==> src/rtl/rv32_pkg.sv <==
// Shared RV32 definitions for the M-extension execute unit: funct3 codes,
// opcode constants, FSM state type and funct3 decode helpers.
package rv32_pkg;

  localparam logic [2:0] F3_MUL    = 3'b000;
  localparam logic [2:0] F3_MULH   = 3'b001;
  localparam logic [2:0] F3_MULHSU = 3'b010;
  localparam logic [2:0] F3_MULHU  = 3'b011;
  localparam logic [2:0] F3_DIV    = 3'b100;
  localparam logic [2:0] F3_DIVU   = 3'b101;
  localparam logic [2:0] F3_REM    = 3'b110;
  localparam logic [2:0] F3_REMU   = 3'b111;

  localparam logic [6:0] OP_RTYPE      = 7'b0110011;
  localparam logic [6:0] FUNCT7_MULDIV = 7'b0000001;

  typedef enum logic [1:0] {
    IDLE = 2'd0,
    RUN  = 2'd1,
    DONE = 2'd2
  } muldiv_state_t;

  function automatic logic f3_is_div(input logic [2:0] f3);
    return f3[2];
  endfunction

  function automatic logic f3_is_rem(input logic [2:0] f3);
    return f3[2] & f3[1];
  endfunction

  function automatic logic f3_signed_a(input logic [2:0] f3);
    return (f3 != F3_MULHU) && (f3 != F3_DIVU) && (f3 != F3_REMU);
  endfunction

  function automatic logic f3_signed_b(input logic [2:0] f3);
    return (f3 == F3_MUL) || (f3 == F3_MULH) || (f3 == F3_DIV) || (f3 == F3_REM);
  endfunction

endpackage

==> src/rtl/ex_muldiv_unit_if.sv <==
// Issue/result bundle between the ID/EX stage and the multiply/divide unit.
interface ex_muldiv_unit_if #(
  parameter int XLEN = 32
);
  logic            start;
  logic [2:0]      funct3;
  logic [XLEN-1:0] rs1_val;
  logic [XLEN-1:0] rs2_val;
  logic [4:0]      rd_in;
  logic            flush;
  logic            stall;
  logic            busy;
  logic            done;
  logic [XLEN-1:0] result;
  logic [4:0]      rd_out;

  modport master (
    output start, funct3, rs1_val, rs2_val, rd_in, flush,
    input  stall, busy, done, result, rd_out
  );

  modport slave (
    input  start, funct3, rs1_val, rs2_val, rd_in, flush,
    output stall, busy, done, result, rd_out
  );
endinterface

==> src/rtl/muldiv_iter.sv <==
// Iterative datapath on unsigned magnitudes: shift-add multiply or restoring
// divide, one step per cycle, sharing a single 2*XLEN accumulator.
module muldiv_iter #(
  parameter int XLEN = 32
) (
  input  logic              clk,
  input  logic              rst_n,
  input  logic              load,
  input  logic              step,
  input  logic              is_div,
  input  logic [XLEN-1:0]   a_mag,
  input  logic [XLEN-1:0]   b_mag,
  output logic [2*XLEN-1:0] acc_nxt,
  output logic              last
);

  localparam int CNT_W = $clog2(XLEN);

  logic [2*XLEN-1:0] acc_q, acc_d, acc_step_s;
  logic [XLEN-1:0]   b_q, b_d;
  logic              div_q, div_d;
  logic [CNT_W-1:0]  cnt_q, cnt_d;
  logic [XLEN:0]     mul_sum_s, shifted_s, diff_s;

  // Multiply keeps {partial_hi, multiplier}; divide keeps {remainder, dividend/quotient}.
  always_comb begin
    mul_sum_s = {1'b0, acc_q[2*XLEN-1:XLEN]}
              + (acc_q[0] ? {1'b0, b_q} : {(XLEN+1){1'b0}});
    shifted_s = acc_q[2*XLEN-1:XLEN-1];
    diff_s    = shifted_s - {1'b0, b_q};
    if (div_q) begin
      if (diff_s[XLEN]) begin
        acc_step_s = {shifted_s[XLEN-1:0], acc_q[XLEN-2:0], 1'b0};
      end else begin
        acc_step_s = {diff_s[XLEN-1:0], acc_q[XLEN-2:0], 1'b1};
      end
    end else begin
      acc_step_s = {mul_sum_s, acc_q[XLEN-1:1]};
    end
  end

  // Next-state selection for load, step and hold.
  always_comb begin
    acc_d = acc_q;
    b_d   = b_q;
    div_d = div_q;
    cnt_d = cnt_q;
    if (load) begin
      acc_d = {{XLEN{1'b0}}, a_mag};
      b_d   = b_mag;
      div_d = is_div;
      cnt_d = {CNT_W{1'b0}};
    end else if (step) begin
      acc_d = acc_step_s;
      cnt_d = cnt_q + {{(CNT_W-1){1'b0}}, 1'b1};
    end else begin
      acc_d = acc_q;
    end
  end

  // Datapath registers.
  always_ff @(posedge clk or negedge rst_n) begin
    if (!rst_n) begin
      acc_q <= {(2*XLEN){1'b0}};
      b_q   <= {XLEN{1'b0}};
      div_q <= 1'b0;
      cnt_q <= {CNT_W{1'b0}};
    end else begin
      acc_q <= acc_d;
      b_q   <= b_d;
      div_q <= div_d;
      cnt_q <= cnt_d;
    end
  end

  assign acc_nxt = acc_step_s;
  assign last    = (cnt_q == CNT_W'(XLEN-1));

endmodule

==> src/rtl/ex_muldiv_unit.sv <==
// RV32M execute-stage multiply/divide unit: fixed-latency FSM, sign handling,
// divide special cases and the registered result handed to EX/MEM.
module ex_muldiv_unit
  import rv32_pkg::*;
#(
  parameter int XLEN = 32
) (
  input  logic             clk,
  input  logic             rst_n,
  ex_muldiv_unit_if.slave  mdu
);

  localparam logic [XLEN-1:0] ZERO     = {XLEN{1'b0}};
  localparam logic [XLEN-1:0] ALL_ONES = {XLEN{1'b1}};
  localparam logic [XLEN-1:0] INT_MIN  = {1'b1, {(XLEN-1){1'b0}}};

  muldiv_state_t   state_q, state_d;
  logic [2:0]      f3_q, f3_d;
  logic [4:0]      rd_q, rd_d, rd_out_q, rd_out_d;
  logic            sign_a_q, sign_a_d, sign_res_q, sign_res_d;
  logic            special_q, special_d;
  logic [XLEN-1:0] special_val_q, special_val_d, result_q, result_d;

  logic              accept_s, neg_a_s, neg_b_s, div0_s, ovf_s, last_s;
  logic [XLEN-1:0]   a_mag_s, b_mag_s, spec_val_s, fix_s, quo_s, rem_s;
  logic [2*XLEN-1:0] acc_nxt_s, prod_s;

  assign accept_s = (state_q == IDLE) && mdu.start && !mdu.flush;
  assign neg_a_s  = f3_signed_a(mdu.funct3) && mdu.rs1_val[XLEN-1];
  assign neg_b_s  = f3_signed_b(mdu.funct3) && mdu.rs2_val[XLEN-1];
  assign a_mag_s  = neg_a_s ? (ZERO - mdu.rs1_val) : mdu.rs1_val;
  assign b_mag_s  = neg_b_s ? (ZERO - mdu.rs2_val) : mdu.rs2_val;
  assign div0_s   = f3_is_div(mdu.funct3) && (mdu.rs2_val == ZERO);
  assign ovf_s    = f3_is_div(mdu.funct3) && f3_signed_b(mdu.funct3)
                 && (mdu.rs1_val == INT_MIN) && (mdu.rs2_val == ALL_ONES);

  // Special-case results are fixed at issue; the op still runs full length.
  always_comb begin
    if (div0_s) begin
      spec_val_s = f3_is_rem(mdu.funct3) ? mdu.rs1_val : ALL_ONES;
    end else if (ovf_s) begin
      spec_val_s = f3_is_rem(mdu.funct3) ? ZERO : INT_MIN;
    end else begin
      spec_val_s = ZERO;
    end
  end

  muldiv_iter #(.XLEN(XLEN)) u_iter (
    .clk     (clk),
    .rst_n   (rst_n),
    .load    (accept_s),
    .step    (state_q == RUN),
    .is_div  (f3_is_div(mdu.funct3)),
    .a_mag   (a_mag_s),
    .b_mag   (b_mag_s),
    .acc_nxt (acc_nxt_s),
    .last    (last_s)
  );

  // Sign fix-up on the final iteration's value.
  always_comb begin
    prod_s = sign_res_q ? ({(2*XLEN){1'b0}} - acc_nxt_s) : acc_nxt_s;
    quo_s  = sign_res_q ? (ZERO - acc_nxt_s[XLEN-1:0]) : acc_nxt_s[XLEN-1:0];
    rem_s  = sign_a_q ? (ZERO - acc_nxt_s[2*XLEN-1:XLEN]) : acc_nxt_s[2*XLEN-1:XLEN];
    if (special_q) begin
      fix_s = special_val_q;
    end else begin
      case (f3_q)
        F3_MUL:                       fix_s = prod_s[XLEN-1:0];
        F3_MULH, F3_MULHSU, F3_MULHU: fix_s = prod_s[2*XLEN-1:XLEN];
        F3_DIV, F3_DIVU:              fix_s = quo_s;
        F3_REM, F3_REMU:              fix_s = rem_s;
        default:                      fix_s = ZERO;
      endcase
    end
  end

  // Control FSM.
  always_comb begin
    state_d       = state_q;
    f3_d          = f3_q;
    rd_d          = rd_q;
    sign_a_d      = sign_a_q;
    sign_res_d    = sign_res_q;
    special_d     = special_q;
    special_val_d = special_val_q;
    result_d      = result_q;
    rd_out_d      = rd_out_q;
    case (state_q)
      IDLE: begin
        if (accept_s) begin
          state_d       = RUN;
          f3_d          = mdu.funct3;
          rd_d          = mdu.rd_in;
          sign_a_d      = neg_a_s;
          sign_res_d    = neg_a_s ^ neg_b_s;
          special_d     = div0_s || ovf_s;
          special_val_d = spec_val_s;
        end else begin
          state_d = IDLE;
        end
      end
      RUN: begin
        if (mdu.flush) begin
          state_d = IDLE;
        end else if (last_s) begin
          state_d  = DONE;
          result_d = fix_s;
          rd_out_d = rd_q;
        end else begin
          state_d = RUN;
        end
      end
      DONE:    state_d = IDLE;
      default: state_d = IDLE;
    endcase
  end

  // State and result registers.
  always_ff @(posedge clk or negedge rst_n) begin
    if (!rst_n) begin
      state_q       <= IDLE;
      f3_q          <= 3'b000;
      rd_q          <= 5'd0;
      sign_a_q      <= 1'b0;
      sign_res_q    <= 1'b0;
      special_q     <= 1'b0;
      special_val_q <= ZERO;
      result_q      <= ZERO;
      rd_out_q      <= 5'd0;
    end else begin
      state_q       <= state_d;
      f3_q          <= f3_d;
      rd_q          <= rd_d;
      sign_a_q      <= sign_a_d;
      sign_res_q    <= sign_res_d;
      special_q     <= special_d;
      special_val_q <= special_val_d;
      result_q      <= result_d;
      rd_out_q      <= rd_out_d;
    end
  end

  // stall covers the issue cycle so ID/EX holds on the very first cycle.
  assign mdu.stall  = rst_n && (accept_s || (state_q == RUN));
  assign mdu.busy   = (state_q != IDLE);
  assign mdu.done   = (state_q == DONE);
  assign mdu.result = result_q;
  assign mdu.rd_out = rd_out_q;

endmodule

==> src/flat_wrapper.sv <==
// flat-port wrapper written by rule: the top's interface ports become plain ports
module ex_muldiv_unit_flat import rv32_pkg::*;
#(
  parameter int XLEN = 32
)
  (clk, rst_n, mdu_start, mdu_funct3, mdu_rs1_val, mdu_rs2_val, mdu_rd_in, mdu_flush, mdu_stall, mdu_busy, mdu_done, mdu_result, mdu_rd_out);
  ex_muldiv_unit_if #(.XLEN(XLEN)) mdu_i ();
  input  logic clk;
  input  logic rst_n;
  input wire logic [$bits(mdu_i.start)-1:0] mdu_start;
  input wire logic [$bits(mdu_i.funct3)-1:0] mdu_funct3;
  input wire logic [$bits(mdu_i.rs1_val)-1:0] mdu_rs1_val;
  input wire logic [$bits(mdu_i.rs2_val)-1:0] mdu_rs2_val;
  input wire logic [$bits(mdu_i.rd_in)-1:0] mdu_rd_in;
  input wire logic [$bits(mdu_i.flush)-1:0] mdu_flush;
  output wire logic [$bits(mdu_i.stall)-1:0] mdu_stall;
  output wire logic [$bits(mdu_i.busy)-1:0] mdu_busy;
  output wire logic [$bits(mdu_i.done)-1:0] mdu_done;
  output wire logic [$bits(mdu_i.result)-1:0] mdu_result;
  output wire logic [$bits(mdu_i.rd_out)-1:0] mdu_rd_out;
  assign mdu_i.start = mdu_start;
  assign mdu_i.funct3 = mdu_funct3;
  assign mdu_i.rs1_val = mdu_rs1_val;
  assign mdu_i.rs2_val = mdu_rs2_val;
  assign mdu_i.rd_in = mdu_rd_in;
  assign mdu_i.flush = mdu_flush;
  assign mdu_stall = mdu_i.stall;
  assign mdu_busy = mdu_i.busy;
  assign mdu_done = mdu_i.done;
  assign mdu_result = mdu_i.result;
  assign mdu_rd_out = mdu_i.rd_out;
  ex_muldiv_unit #(.XLEN(XLEN)) u_core (.clk(clk), .rst_n(rst_n), .mdu(mdu_i));
endmodule
==> config.mk <==
export PLATFORM = asap7
export DESIGN_NAME = ex_muldiv_unit_flat
export DESIGN_NICKNAME = d
export VERILOG_FILES = /design/src/rtl/rv32_pkg.sv /design/src/rtl/ex_muldiv_unit_if.sv /design/src/rtl/muldiv_iter.sv /design/src/rtl/ex_muldiv_unit.sv /design/src/flat_wrapper.sv
export SDC_FILE = /design/constraint.sdc
export NUM_CORES = 1
export LEC_CHECK = 0
export BUFFER_PORTS_ARGS = -buffer_cell BUFx2_ASAP7_75t_R
export CORE_MARGIN = 1
export CORE_UTILIZATION = 55
export CORNER = BC
export DETAILED_ROUTE_END_ITERATION = 8
export HOLD_SLACK_MARGIN = 15.0
export MAX_ROUTING_LAYER = M5
export PLACE_DENSITY = 0.83
export RECOVER_POWER = 25
export SYNTH_ARGS = -nofsm -noshare
export SYNTH_HDL_FRONTEND = slang
export SYNTH_SLANG_ARGS = --single-unit
==> constraint.sdc <==
# times in ps, capacitances in fF
create_clock -name clk -period 590 [get_ports clk]
set_input_delay 88.5 -clock clk [delete_from_list [all_inputs] [get_ports clk]]
set_output_delay 88.5 -clock clk [all_outputs]
set_load 2 [all_outputs]
# == Yosys cells after proc, flatten, opt, wreduce, memory -nomap -nowiden ==
# Cells that the tools add are included.
# word_totals
ff_bits,184
inputBits,76
out_inout_bits,40
elab_cells,92
# classes
n_addsub,8
n_eq_ne,18
n_mux,22
bitwise,3
n_reduce_logical,28
# ops
op,n
$mux W32,10
$mux W64,5
$pmux W32 S4,1
$sub A1 B32 Y32 const A,4
$eq A32 B32 Y1 const B,2
$sub A1 B64 Y64 const A,1
$add A32 B33 Y33,1
$sub A33 B32 Y33,1
$logic_not A32 Y1,1
$eq A3 B3 Y1 const B,6
$logic_and A1 B1 Y1,11
$mux W5,2
$eq A3 B1 Y1 const B,2
$eq A3 B2 Y1 const B,2
$logic_not A3 Y1,2
$ne A3 B3 Y1 const B,2
$add A5 B1 Y5 const B,1
$eq A5 B5 Y1 const B,1
$logic_or A1 B1 Y1,5
$mux W2,2
$pmux W2 S2,1
$reduce_bool A2 Y1,2
$reduce_or A2 Y1,2
$ne A3 B2 Y1 const B,1
other kinds (11),11

# == Longest topological paths before layout ==
# Gate-level depths: netlist of run 1.
# depth
word_depth,9
ltp_mapped,23
depth_no_buf,18

# == By module ==
# Synthesis of run 1 repeated with hierarchy kept, for this count alone.
# unflattened
cells_unflattened,2499
hier_area_um2,311.691
# by_module_without_submodules
module,n_inst,cells_per_inst,area_per_inst_um2,seq_area_each_um2
muldiv_iter,1,1513,184.014,38.666
ex_muldiv_unit,1,986,127.677,31.085

# == Least setup slack after synthesis of run 1 ==
# No wires, ideal clock.
# synth_path
kind,register to register
start,register u_core.u_iter.acc_q[0]
end,"register u_core.result_q[22], in the netlist u_core.mdu.result[22]"
t_arrival_ps,543.7
setup_slack_ps,30.9
path_stages_with_launch,24
path_buffers,6
synth_period_minus_slack_ps,559.1
cell_sequence,DFFASRHQNx1 -> BUFx2 -> BUFx2 -> BUFx2 -> BUFx2 -> BUFx2 -> OR2x2 -> FAx1 -> INVx1 -> OA21x2 -> OR3x1 -> AO211x2 -> NAND2x1 -> XNOR2x2 -> AND2x2 -> OR5x1 -> OA31x2 -> AND4x1 -> BUFx3 -> AND5x1 -> AO21x1 -> XOR2x2 -> AOI221x1 -> OAI22x1
# synth_between
elab_chain_len,7
elab_cells_between_ends,12
classes_between,add/sub (4); mux (8)
# synth_lines
item,line_no,text
from (decl),muldiv_iter.sv:19,"logic [2*XLEN-1:0] acc_q, acc_d, acc_step_s;"
from (signal assigned),muldiv_iter.sv:64,acc_q <= {(2*XLEN){1'b0}};
$mux W32,muldiv_iter.sv:28,"+ (acc_q[0] ? {1'b0, b_q} : {(XLEN+1){1'b0}});"
$add A32 B33 Y33,muldiv_iter.sv:28,
$mux W64 *,muldiv_iter.sv:31,if (div_q) begin
$sub A1 B64 Y64 or $sub A1 B32 Y32 (tied branches),"ex_muldiv_unit.sv:62, ex_muldiv_unit.sv:64",
$mux W64 or $mux W32 (tied branches),"ex_muldiv_unit.sv:62, ex_muldiv_unit.sv:64",
$pmux W32 S4 *,ex_muldiv_unit.sv:68,case (f3_q)
$mux W32 *,ex_muldiv_unit.sv:65,if (special_q) begin
to (signal assigned),ex_muldiv_unit.sv:139,result_q <= result_d;
to (decl),ex_muldiv_unit.sv:22,"logic [XLEN-1:0] special_val_q, special_val_d, result_q, result_d;"
# Every way passes the cells marked *; elsewhere a longest branch is shown, timed or not.
# A chain may end at the register's enable or synchronous reset.

# == Worst setup path in the final report of run 1 ==
# layout_path
start,register u_core.u_iter.acc_q[42]
end,"register u_core.result_q[24], in the netlist u_core.mdu.result[24]"
# layout_between
elab_chain_len,7
elab_cells_between_ends,12
classes_between,add/sub (5); mux (7)
# layout_lines
item,line_no,text
$sub A33 B32 Y33,muldiv_iter.sv:30,"diff_s = shifted_s - {1'b0, b_q};"
$mux W64,muldiv_iter.sv:32,if (diff_s[XLEN]) begin
$mux W64 *,muldiv_iter.sv:31,
$sub A1 B64 Y64 (tied with other cells),ex_muldiv_unit.sv:62,prod_s = sign_res_q ? ({(2*XLEN){1'b0}} - acc_nxt_s) : acc_nxt_s;
$mux W64 (tied with other cells),ex_muldiv_unit.sv:62,
$pmux W32 S4 *,ex_muldiv_unit.sv:68,
$mux W32 *,ex_muldiv_unit.sv:65,
# Marked as above.

==> results of run 1 <==
how the worst max path moves through the flow:
| stage | startpoint | end |
|---|---|---|
| finish | u_core.u_iter.acc_q[42] | u_core.mdu.result[24] |
| global route | u_core.u_iter.acc_q[42] | u_core.mdu.result[22] |
| CTS | u_core.u_iter.acc_q[42] | u_core.mdu.result[24] |
| detailed placement | mdu_rs2_val[0] | u_core.special_val_q[17] |
| global placement | mdu_rs2_val[0] | u_core.special_val_q[22] |
| floorplan | u_core.u_iter.acc_q[0] | u_core.mdu.result[22] |
cell type report:
type,instances,area [sq um],share of cell area (%)
clock inverter,12,1.90,0.573
tie,183,8.00,2.42
sequential,183,69.4,21.0
clock buffer,20,5.85,1.77
tap,174,5.07,1.53
timing repair buffer,173,13.7,4.14
multi-input combinational,1951,220,66.6
inverter,149,6.55,1.98
power by group through the flow:
stage,Combinational (W),Clock [W],Sequential (W)
global placement,0.00331,0,0.000696
CTS,0.00335,0.000526,0.000693
finish,0.00340,0.000526,0.000699
detailed placement,0.00334,0,0.000701
floorplan,0.00310,0,0.000569
global route,0.00348,0.000539,0.000705
cell usage after synthesis, types with 2 or more instances:
cell type | instances | area share, %
AO21x1 | 238 | 6.7
AND2x2 | 195 | 5.5
BUFx2 | 190 | 4.5
DFFASRHQNx1 | 183 | 22
XNOR2x2 | 182 | 9.4
INVx1 | 148 | 2.1
OA21x2 | 145 | 4.8
NAND2x1 | 127 | 3.6
AND3x1 | 121 | 3.4
OA211x2 | 103 | 3.9
NOR2x1 | 95 | 2.7
XOR2x2 | 90 | 4.6
OR3x1 | 75 | 2.1
AND4x1 | 67 | 2.2
AOI21x1 | 55 | 2.1
AO32x1 | 51 | 1.9
OR2x2 | 50 | 1.4
OAI21x1 | 48 | 1.8
AO221x1 | 40 | 1.9
OAI22x1 | 38 | 1.8
AO22x1 | 32 | 1.4
OR4x1 | 26 | 0.85
MAJx2 | 25 | 1.1
AO21x2 | 24 | 0.79
AO31x2 | 21 | 1.6
AND5x1 | 14 | 0.53
OA31x2 | 13 | 0.92
AOI211x1 | 12 | 0.68
NAND3x1 | 10 | 0.52
OA22x2 | 9 | 0.42
OR5x1 | 9 | 0.34
NOR3x1 | 8 | 0.41
BUFx3 | 7 | 0.20
AO211x2 | 6 | 0.45
AOI22x1 | 6 | 0.28
AOI221x1 | 5 | 0.33
AO222x2 | 4 | 0.23
FAx1 | 2 | 0.13
OA222x2 | 2 | 0.11
cells by family (layout without fill, tap and decap cells):
logic type | Yosys count | after routing | share of synthesized area (%)
other | 1 | 183 | 0.0141
XOR/XNOR | 272 | 272 | 14.1
buffers and inverters | 346 | 354 | 6.76
flip-flops | 183 | 183 | 22.3
adder cells (fa/ha/maj) | 27 | 27 | 1.19
AND/OR/NAND/NOR | 798 | 798 | 23.6
AO/OA/AOI/OAI | 854 | 854 | 32.0
state kept, by name, summed over array words and instances (netlist names), 2 cells and up:
signal,flops
u_core.state_q,2
u_core.mdu.rd_out,5
u_core.special_val_q,32
u_core.u_iter.acc_q,64
u_core.u_iter.b_q,32
u_core.f3_q,2
u_core.u_iter.cnt_q,5
u_core.rd_q,5
u_core.mdu.result,32
per-stage QoR:
stage | cells | setup slack (ps) | total power, W | instance area, sq um | utilization [%]
2_1_floorplan | 2663 | 30.9 | 0.00367 | 318 | -
3_3_place_gp | 2813 | 31.1 | 0.00400 | 323 | 58.0
3_5_place_dp | 2813 | 25.5 | 0.00404 | 323 | 58.0
4_1_cts | 2845 | 49.3 | 0.00457 | 331 | 59.4
5_1_grt | 2845 | 31.0 | 0.00472 | 331 | 59.4
6_report | 2845 | 43.7 | 0.00463 | 331 | 59.4
routing by layer:
layer  part of all wire, %  global-route usage (%)  vias to the layer above  wire length (um)
M3                      48                    29.3                     2509              4020
M5                     2.4                    2.67                        0               203
M6                       0                       -                        0                 0
M2                      32                    34.1                    14100              2660
M1                       -                       -                     9078                 -
M4                      17                    5.02                      202              1410
M7                       0                       -                        -                 0
==> results.py, run 1 <==
metrics = {
    "setup_path": {
        "path_buf_inv": 2,
        "r2r-start": "u_core.u_iter.acc_q[42]",
        "cpPeakStageDelay_ps": 76,
        "worst-r2r-setup-slack_ps": 44,
        "critPathRequiredTime_ps": 642,
        "r2r_end": "u_core.mdu.result[24]",
        "cp.arrival_ps": 598,
        "crit_path_start_kind": "register",
        "worst-path-max-fanout": 26,
        "r2r_cells": 16,
        "crit_cells": 16,
        "crit_type": "register to register",
        "path_delay_family": "compound AO/OA/AOI/OAI gates",
        "critPathSlowestCell": "DFFASRHQNx1",
        "endpoint_kind": "register",
        "crit_chain": "INVx1 -> AO22x1 -> AO32x1 -> OR3x1 -> AO21x1 -> AO31x2 -> BUFx3 -> AOI21x1 -> OR3x1 -> OA211x2 -> AND4x1 -> AND5x1 -> OR2x2 -> XOR2x2 -> AO221x1 -> AO22x1",
    },
    "synth": {
        "ys_warn_count": 1,
        "synth-seq-cells": 183,
        "ys_seq_area_share_pct": 22.3,
        "syn_area_sq_um": 310,
        "synthFlopType": "DFFASRHQNx1",
        "syn_inst": 2481,
        "synthDistinctLibCells": 44,
        "async_reset_ff_share_pct": 100,
        "synth_area_per_cell_sq_um": 0.125,
    },
    "layout": {
        "nets": 2736,
        "layout_commonest_cell": "AO21x1",
        "layout_common_cells": "AO21x1 (238), AND2x2 (195), DFFASRHQNx1 (183), TIEHIx1 (183), XNOR2x2 (182)",
        "antenna_cells": 0,
        "syn2layout_area_growth_pct": 6.49,
        "final_layout_size_suffix_gt1_share_pct": 40.5,
        "nFillCells": 2742,
    },
    "clock_network": {
        "path_clk_slew_ps": 12,
        "cts_buffer_depth": 2,
        "h-tree-depth": 4,
        "insertion_delay_ps": 71,
        "hold_buffers": 0,
        "clock-root-buffer": "BUFx8",
        "postCtsSetupRepairBufs": 0,
        "cts_tree": "done",
        "cts_sinks": 183,
        "cts_buffers": 17,
        "postCtsResizedCells": 0,
    },
    "timing": {
        "finalMaxSlewViolations": 127,
        "holdWs_ps": 22.3,
        "fin_crit_sh_pct": 92.6,
        "relSlewSlack_pct": -33.1,
        "rsz0062_at_grt": "false",
        "layout_min_cycle_time_ps": 546,
        "max_freq_mhz": 1830,
        "setup_tns_ps": 0,
        "clock_skew_ps": 14.9,
        "worstMarginPinSlew_ps": 426,
        "hold_viol": 0,
        "setup_viol": 0,
    },
    "placement": {
        "io_buffers": 115,
        "hpwl_mm": 6.32,
        "gp_congestion": 0.745,
    },
    "routing": {
        "drc": 0,
        "wl_per_cell_um": 2.92,
        "first_pass_iters": 4,
        "drt_iter0_drc": 819,
        "wl_mm": 8.29,
        "detail_route.vias_per_cell": 9.08,
        "antenna_left": 0,
        "via_count": 25800,
    },
    "power_and_ir_drop": {
        "p_clk_share_pct": 11.4,
        "cellPowerDensity_nw_per_um2": 14000,
        "leakagePower_nw": 206,
        "ir_worst_vdd_v": 0.00594,
        "seqPwrFrac_pct": 15.1,
        "combPwrFrac_pct": 73.5,
        "switching_share_pct": 45.7,
        "p_sw_w": 0.00212,
        "power.internal_w": 0.00251,
    },
    "floorplanning": {
        "core_sq_um": 557,
        "dieArea_sq_um": 664,
        "dieWidth_um": 25.8,
        "start_util_pct": 55.8,
        "row_count": 87,
        "io_pins": 116,
        "die_y_um": 25.8,
    },
    "outcome": {
        "violations": "capacitance limit, slew limit",
        "outcome": "finished, violations left",
    },
    "global_route": {
        "grt_pass1_wl_mm": 12.4,
        "grt.total_usage_pct": 19.0,
        "grt_max_degree": 127,
        "grt-ovfl-total": 0,
        "first_global_vias": 22300,
    },
    "worst_hold_path": {
        "worstHoldPathType": "input pin to asynchronous set/reset pin",
    },
    "run": {
        "drv_cap": 1,
    },
}
(Power assumes the default switching activity.)
==> inputs of run 2 (changes only) <==
==> constraint.sdc (replaced) <==
# times in ps, capacitances in fF
create_clock -name clk -period 590 [get_ports clk]
set_input_delay 0 -clock clk [delete_from_list [all_inputs] [get_ports clk]]
set_output_delay 0 -clock clk [all_outputs]
set_load 2 [all_outputs]
==> run 2 against run 1 <==
Compared with the run above:
- the run still ends with capacitance limit, slew limit unresolved
- utilization increased by 5.8 points
- via count increased by 12%
- non-clock buffer count rose by 435
- fmax decreased by 6.9%
- clock skew decreased by 6.9 ps
- design area rose by 9.8%
==> results.py, run 2 (same netlist as run 1, synthesis figures left out) <==
metrics = {
    "outcome": {
        "outcome": "finished, violations left",
        "violations": "capacitance limit, slew limit",
    },
    "layout": {
        "antenna_cells": 0,
        "layout_commonest_cell": "BUFx2",
        "post-route-util_pct": 65.2,
        "nets": 3171,
        "nFillCells": 2387,
        "stdcell_area_sq_um": 363,
        "syn2layout_area_growth_pct": 16.9,
        "largest_reg_flops": 64,
        "final_layout_size_suffix_gt1_share_pct": 48.9,
        "layout_common_cells": "BUFx2 (552), AO21x1 (238), AND2x2 (195)",
        "top_register": "u_core.u_iter.acc_q",
    },
    "timing": {
        "setup_ws_ps": 3.15,
        "finalMaxSlewViolations": 114,
        "holdWs_ps": 20.5,
        "max_freq_mhz": 1700,
        "layout_min_cycle_time_ps": 587,
        "setup_tns_ps": 0,
        "hold_viol": 0,
        "relSlewSlack_pct": -65.2,
        "rsz0062_at_grt": "false",
        "setup_viol": 0,
        "fin_crit_sh_pct": 99.5,
        "worstMarginPinSlew_ps": 529,
        "clock_skew_ps": 8.04,
    },
    "floorplanning": {
        "dieWidth_um": 25.8,
        "io_pins": 116,
        "start_util_pct": 55.8,
        "row_count": 87,
        "core_sq_um": 557,
        "dieArea_sq_um": 664,
        "die_y_um": 25.8,
    },
    "power_and_ir_drop": {
        "leakagePower_nw": 226,
        "ir_worst_vdd_v": 0.00564,
        "cellPowerDensity_nw_per_um2": 13300,
    },
    "clock_network": {
        "cts_buffers": 17,
        "insertion_delay_ps": 66,
        "cts_sinks": 183,
        "h-tree-depth": 4,
        "clock-root-buffer": "BUFx8",
        "cts_buffer_depth": 2,
        "cts_tree": "done",
        "postCtsResizedCells": 0,
        "path_clk_slew_ps": 20,
        "postCtsSetupRepairBufs": 0,
    },
    "placement": {
        "hpwl_mm": 6.35,
        "placed_area_sq_um": 323,
        "io_buffers": 115,
        "gp_congestion": 0.719,
        "pre_cts_ws_ps": 57.4,
    },
    "global_route": {
        "grt_pass1_wl_mm": 14.4,
        "grt_max_degree": 114,
        "grt-ovfl-total": 0,
        "first_global_vias": 25300,
        "grt.total_usage_pct": 22.2,
    },
    "routing": {
        "wl_m4_mm": 1.70,
        "wl_m2_mm": 2.78,
        "detail_route.vias_per_cell": 8.84,
        "antenna_left": 0,
        "drt_iter0_drc": 927,
        "wl_m3_mm": 4.86,
        "wl_per_cell_um": 2.96,
        "via_count": 29000,
        "first_pass_iters": 5,
        "wl_mm": 9.70,
        "drc": 0,
    },
    "setup_path": {
        "crit_path_start_kind": "register",
        "cp.arrival_ps": 633,
        "endpoint_kind": "register",
        "worst-path-max-fanout": 87,
        "critPathRequiredTime_ps": 637,
        "crit_type": "register to register",
    },
    "worst_hold_path": {
        "worstHoldPathType": "input pin to register",
    },
    "run": {
        "drv_cap": 1,
    },
}
run 2: worst paths after layout:
| check | startpoint | endpoint | slack, ps | cells after the start |
|---|---|---|---|---|
| worst max-delay path | u_core.u_iter.acc_q[0] | u_core.mdu.result[24] | 3 | 16 |
| worst min-delay path | mdu_rs1_val[4] | u_core.special_val_q[4] | 20 | 7 |
| worst max register to register | u_core.u_iter.acc_q[0] | u_core.mdu.result[24] | 3 | 16 |
| worst min register to register | u_core.mdu.result[14] | u_core.mdu.result[14] | 39 | 1 |
| max in group asynchronous | rst_n | u_core.mdu.result[12] | 370 | 8 |
| min in group asynchronous | rst_n | u_core.u_iter.b_q[13] | 24 | 8 |
run 2: what timing repair did:
item | CTS | global route
endpoints found under the hold margin | 312 | 0
hold buffers | 436 | 0
setup endpoints to repair | 0 | 0
run 2: worst max-delay path: stages (launching register included):
cell	delay [ps]
DFFASRHQNx1	48
BUFx24	28
NOR2x1	36
XNOR2x2	33
AO32x1	26
AND4x1	29
AOI211x1	30
OA211x2	31
AOI21x1	12
AND5x1	51
OA21x2	26
AND5x1	39
AND5x1	34
OR2x2	17
XOR2x2	23
AO221x1	20
AO22x1	17
run 2: metrics by stage:
| step | total power [W] | cells |
|---|---|---|
| 2_1_floorplan | 0.00367 | 2663 |
| 6_report | 0.00482 | 3280 |
| 5_1_grt | 0.00490 | 3280 |
| 3_3_place_gp | 0.00401 | 2812 |
| 4_1_cts | 0.00471 | 3280 |
| 3_5_place_dp | 0.00405 | 2812 |
run 2: power breakdown:
group | leakage [nW] | switching [W] | internal (W)
Combinational | 199 | 0.00177 | 0.00182
Clock | 6.84 | 0.000236 | 0.000299
Sequential | 20.4 | 0.000189 | 0.000503
run 2: routing by layer:
metal | global-route usage (%) | vias up | part of all wire [%]
M1 | - | 9948 | -
M2 | 36.9 | 15300 | 29
M3 | 36.0 | 3332 | 50
M4 | 5.84 | 365 | 18
M5 | 4.26 | 0 | 3.7
M6 | - | 0 | 0
M7 | - | - | 0
run 2: final cells by class:
cell class | instances | area [sq um] | share of cell area (%)
Clock buffer | 20 | 5.83 | 1.61
Clock inverter | 12 | 2.13 | 0.587
Inverter | 149 | 6.55 | 1.80
Multi-Input combinational cell | 1951 | 220 | 60.7
Sequential cell | 183 | 69.4 | 19.1
Tap cell | 174 | 5.07 | 1.40
Tie cell | 183 | 8.00 | 2.21
Timing Repair Buffer | 608 | 45.7 | 12.6
==> inputs of run 3 (changes only) <==
Settings changed: CELL_PAD_IN_SITES_DETAIL_PLACEMENT from default to 1, CELL_PAD_IN_SITES_GLOBAL_PLACEMENT from default to 1, CORE_UTILIZATION 55 to 51, PLACE_DENSITY 0.83 to 0.92.
==> run 3 against run 2 <==
Compared with the run above:
- the run ends with capacitance limit unresolved
- non-clock buffer count up 9
- worst setup slack improved by 5.6 ps
- sequential cell count unchanged
- largest power group unchanged
==> results.py, run 3 (same netlist as run 1, synthesis figures left out) <==
metrics = {
    "timing": {
        "setup_tns_ps": 0,
        "finalMaxSlewViolations": 0,
        "fin_crit_sh_pct": 98.5,
        "worstMarginPinSlew_ps": 277,
        "setup_viol": 0,
        "layout_min_cycle_time_ps": 581,
        "max_freq_mhz": 1720,
        "hold_viol": 0,
        "relSlewSlack_pct": 13.3,
        "rsz0062_at_grt": "false",
        "clock_skew_ps": 10.9,
    },
    "routing": {
        "wl_m2_mm": 3.41,
        "wl_per_cell_um": 3.97,
        "first_pass_iters": 5,
        "wl_mm": 13.1,
        "drt_iter0_drc": 1077,
        "wl_m4_mm": 2.36,
        "drc": 0,
        "wl_m3_mm": 6.46,
        "detail_route.vias_per_cell": 9.63,
        "antenna_left": 0,
        "via_count": 31800,
    },
    "layout": {
        "antenna_cells": 0,
        "layout_commonest_cell": "BUFx2",
        "nets": 3180,
        "syn2layout_area_growth_pct": 17.2,
        "nFillCells": 4476,
        "final_layout_size_suffix_gt1_share_pct": 49.0,
        "top_register": "u_core.u_iter.acc_q",
        "seq_area_sq_um": 69.4,
        "largest_reg_flops": 64,
        "multi_input_area_sq_um": 220,
        "layout_common_cells": "BUFx2 (545), AO21x1 (238), AND2x2 (195)",
    },
    "run": {
        "drv_cap": 1,
    },
    "floorplanning": {
        "row_count": 91,
        "die_y_um": 26.7,
        "core_sq_um": 605,
        "io_pins": 116,
        "dieArea_sq_um": 711,
        "dieWidth_um": 26.7,
        "start_util_pct": 51.3,
    },
    "clock_network": {
        "insertion_delay_ps": 69,
        "cts_sinks": 183,
        "path_clk_slew_ps": 16,
        "hold_buffers": 427,
        "h-tree-depth": 4,
        "postCtsSetupRepairBufs": 0,
        "cts_tree": "done",
        "cts_buffer_depth": 2,
        "postCtsResizedCells": 0,
        "cts_buffers": 17,
        "clock-root-buffer": "BUFx8",
    },
    "power_and_ir_drop": {
        "power.internal_w": 0.00261,
        "p_clk_share_pct": 10.9,
        "leakagePower_nw": 227,
        "seqPwrFrac_pct": 13.7,
        "switching_share_pct": 48.1,
        "cellPowerDensity_nw_per_um2": 13800,
        "p_sw_w": 0.00242,
        "ir_worst_vdd_v": 0.00469,
        "combPwrFrac_pct": 75.4,
        "finalPower_w": 0.00503,
    },
    "setup_path": {
        "endpoint_kind": "register",
        "worst-path-max-fanout": 23,
        "cp.arrival_ps": 630,
        "r2r-start": "u_core.u_iter.b_q[1]",
        "critPathSlowestCell": "XNOR2x2",
        "cpMostUsedCell": "AO21x1",
        "critPathRequiredTime_ps": 639,
        "crit_type": "register to register",
        "cpPeakStageDelay_ps": 58,
        "worst-r2r-setup-slack_ps": 9,
        "r2r_cells": 16,
        "r2r_end": "u_core.mdu.result[22]",
        "crit_chain": "INVx1 -> FAx1 -> MAJx2 -> OA21x2 -> AO21x1 -> AO21x1 -> AO31x2 -> XNOR2x2 -> AOI211x1 -> AOI211x1 -> AND4x1 -> AND5x1 -> AO21x1 -> XOR2x2 -> AOI221x1 -> OAI22x1",
        "crit_path_start_kind": "register",
    },
    "global_route": {
        "grt_use_m4_pct": 8.57,
        "grt_pass1_wl_mm": 18.6,
        "m2_usage_pct": 43.1,
        "grt.total_usage_pct": 28.2,
        "grt-ovfl-total": 0,
        "grt_max_degree": 118,
        "first_global_vias": 28100,
        "top_usage_layer": "M3",
        "grtUsagem3_pct": 45.4,
    },
    "worst_hold_path": {
        "worstHoldPathType": "input pin to register",
        "min_to": "u_core.rd_q[1]",
        "worstHoldPathCells": 8,
        "min_from": "mdu_rd_in[1]",
    },
    "placement": {
        "hpwl_mm": 7.41,
        "gp_congestion": 0.763,
        "io_buffers": 115,
    },
    "outcome": {
        "violations": "capacitance limit",
        "outcome": "finished, violations left",
    },
}
## run 3: critical path: cells and delay by family, from the launching register on
| family | cells | cell delay (ps) |
|---|---|---|
| and+or+nand+nor | 2 | 84 |
| xor gates and xnor gates | 2 | 83 |
| AOI/OAI and AO/OA | 9 | 234 |
| DFF | 1 | 57 |
| buffers and inverters | 1 | 26 |
| adders and majority gates | 2 | 63 |
## run 3: through the flow
step	area [sq um]	hold WS, ps	worst slack (ps)	utilization (%)	std cells
after floorplan	318	-16.9	30.9	-	2663
after global placement	325	14.9	60.4	53.6	2837
after detailed placement	325	15.0	51.7	53.6	2837
after CTS	364	15.1	46.8	60.2	3296
after global routing	364	18.8	10.8	60.2	3297
final	364	19.7	8.78	60.2	3297
## run 3: worst max-delay path by stage
stage,slack (ps),to,start,cells after the start
6_report,9,u_core.mdu.result[22],u_core.u_iter.b_q[1],16
3_3_place_gp,60,u_core.mdu.result[22],u_core.u_iter.acc_q[60],15
4_1_cts,47,u_core.mdu.result[21],u_core.u_iter.b_q[1],16
2_1_floorplan,31,u_core.mdu.result[22],u_core.u_iter.acc_q[0],23
5_1_grt,11,u_core.mdu.result[21],u_core.u_iter.b_q[1],16
3_5_place_dp,52,u_core.mdu.result[22],u_core.u_iter.b_q[1],16
## run 3: power by group through the flow
| stage | clock network (W) | logic (W) | registers [W] |
|---|---|---|---|
| floorplan | 0 | 0.00310 | 0.000569 |
| detailed placement | 0 | 0.00344 | 0.000677 |
| finish | 0.000548 | 0.00379 | 0.000689 |
| global placement | 0 | 0.00339 | 0.000671 |
| CTS | 0.000530 | 0.00357 | 0.000670 |
| global route | 0.000554 | 0.00381 | 0.000690 |
## run 3: area by class of cell
cell class	count	share of cell area [%]
multi-input cells	1951	60.5
clock buffers	19	1.53
inverters	149	1.80
repair buffers	617	12.7
well taps	182	1.46
tie cells	183	2.20
clock inverters	13	0.733
flip-flops and latches	183	19.1
## run 3: metal layers
metal  vias up  share of wire, %
M4         735                18
M5           0               6.7
M6           0                 0
M1        9967                 -
M3        4269                49
M2       16800                26
M7           -                 0
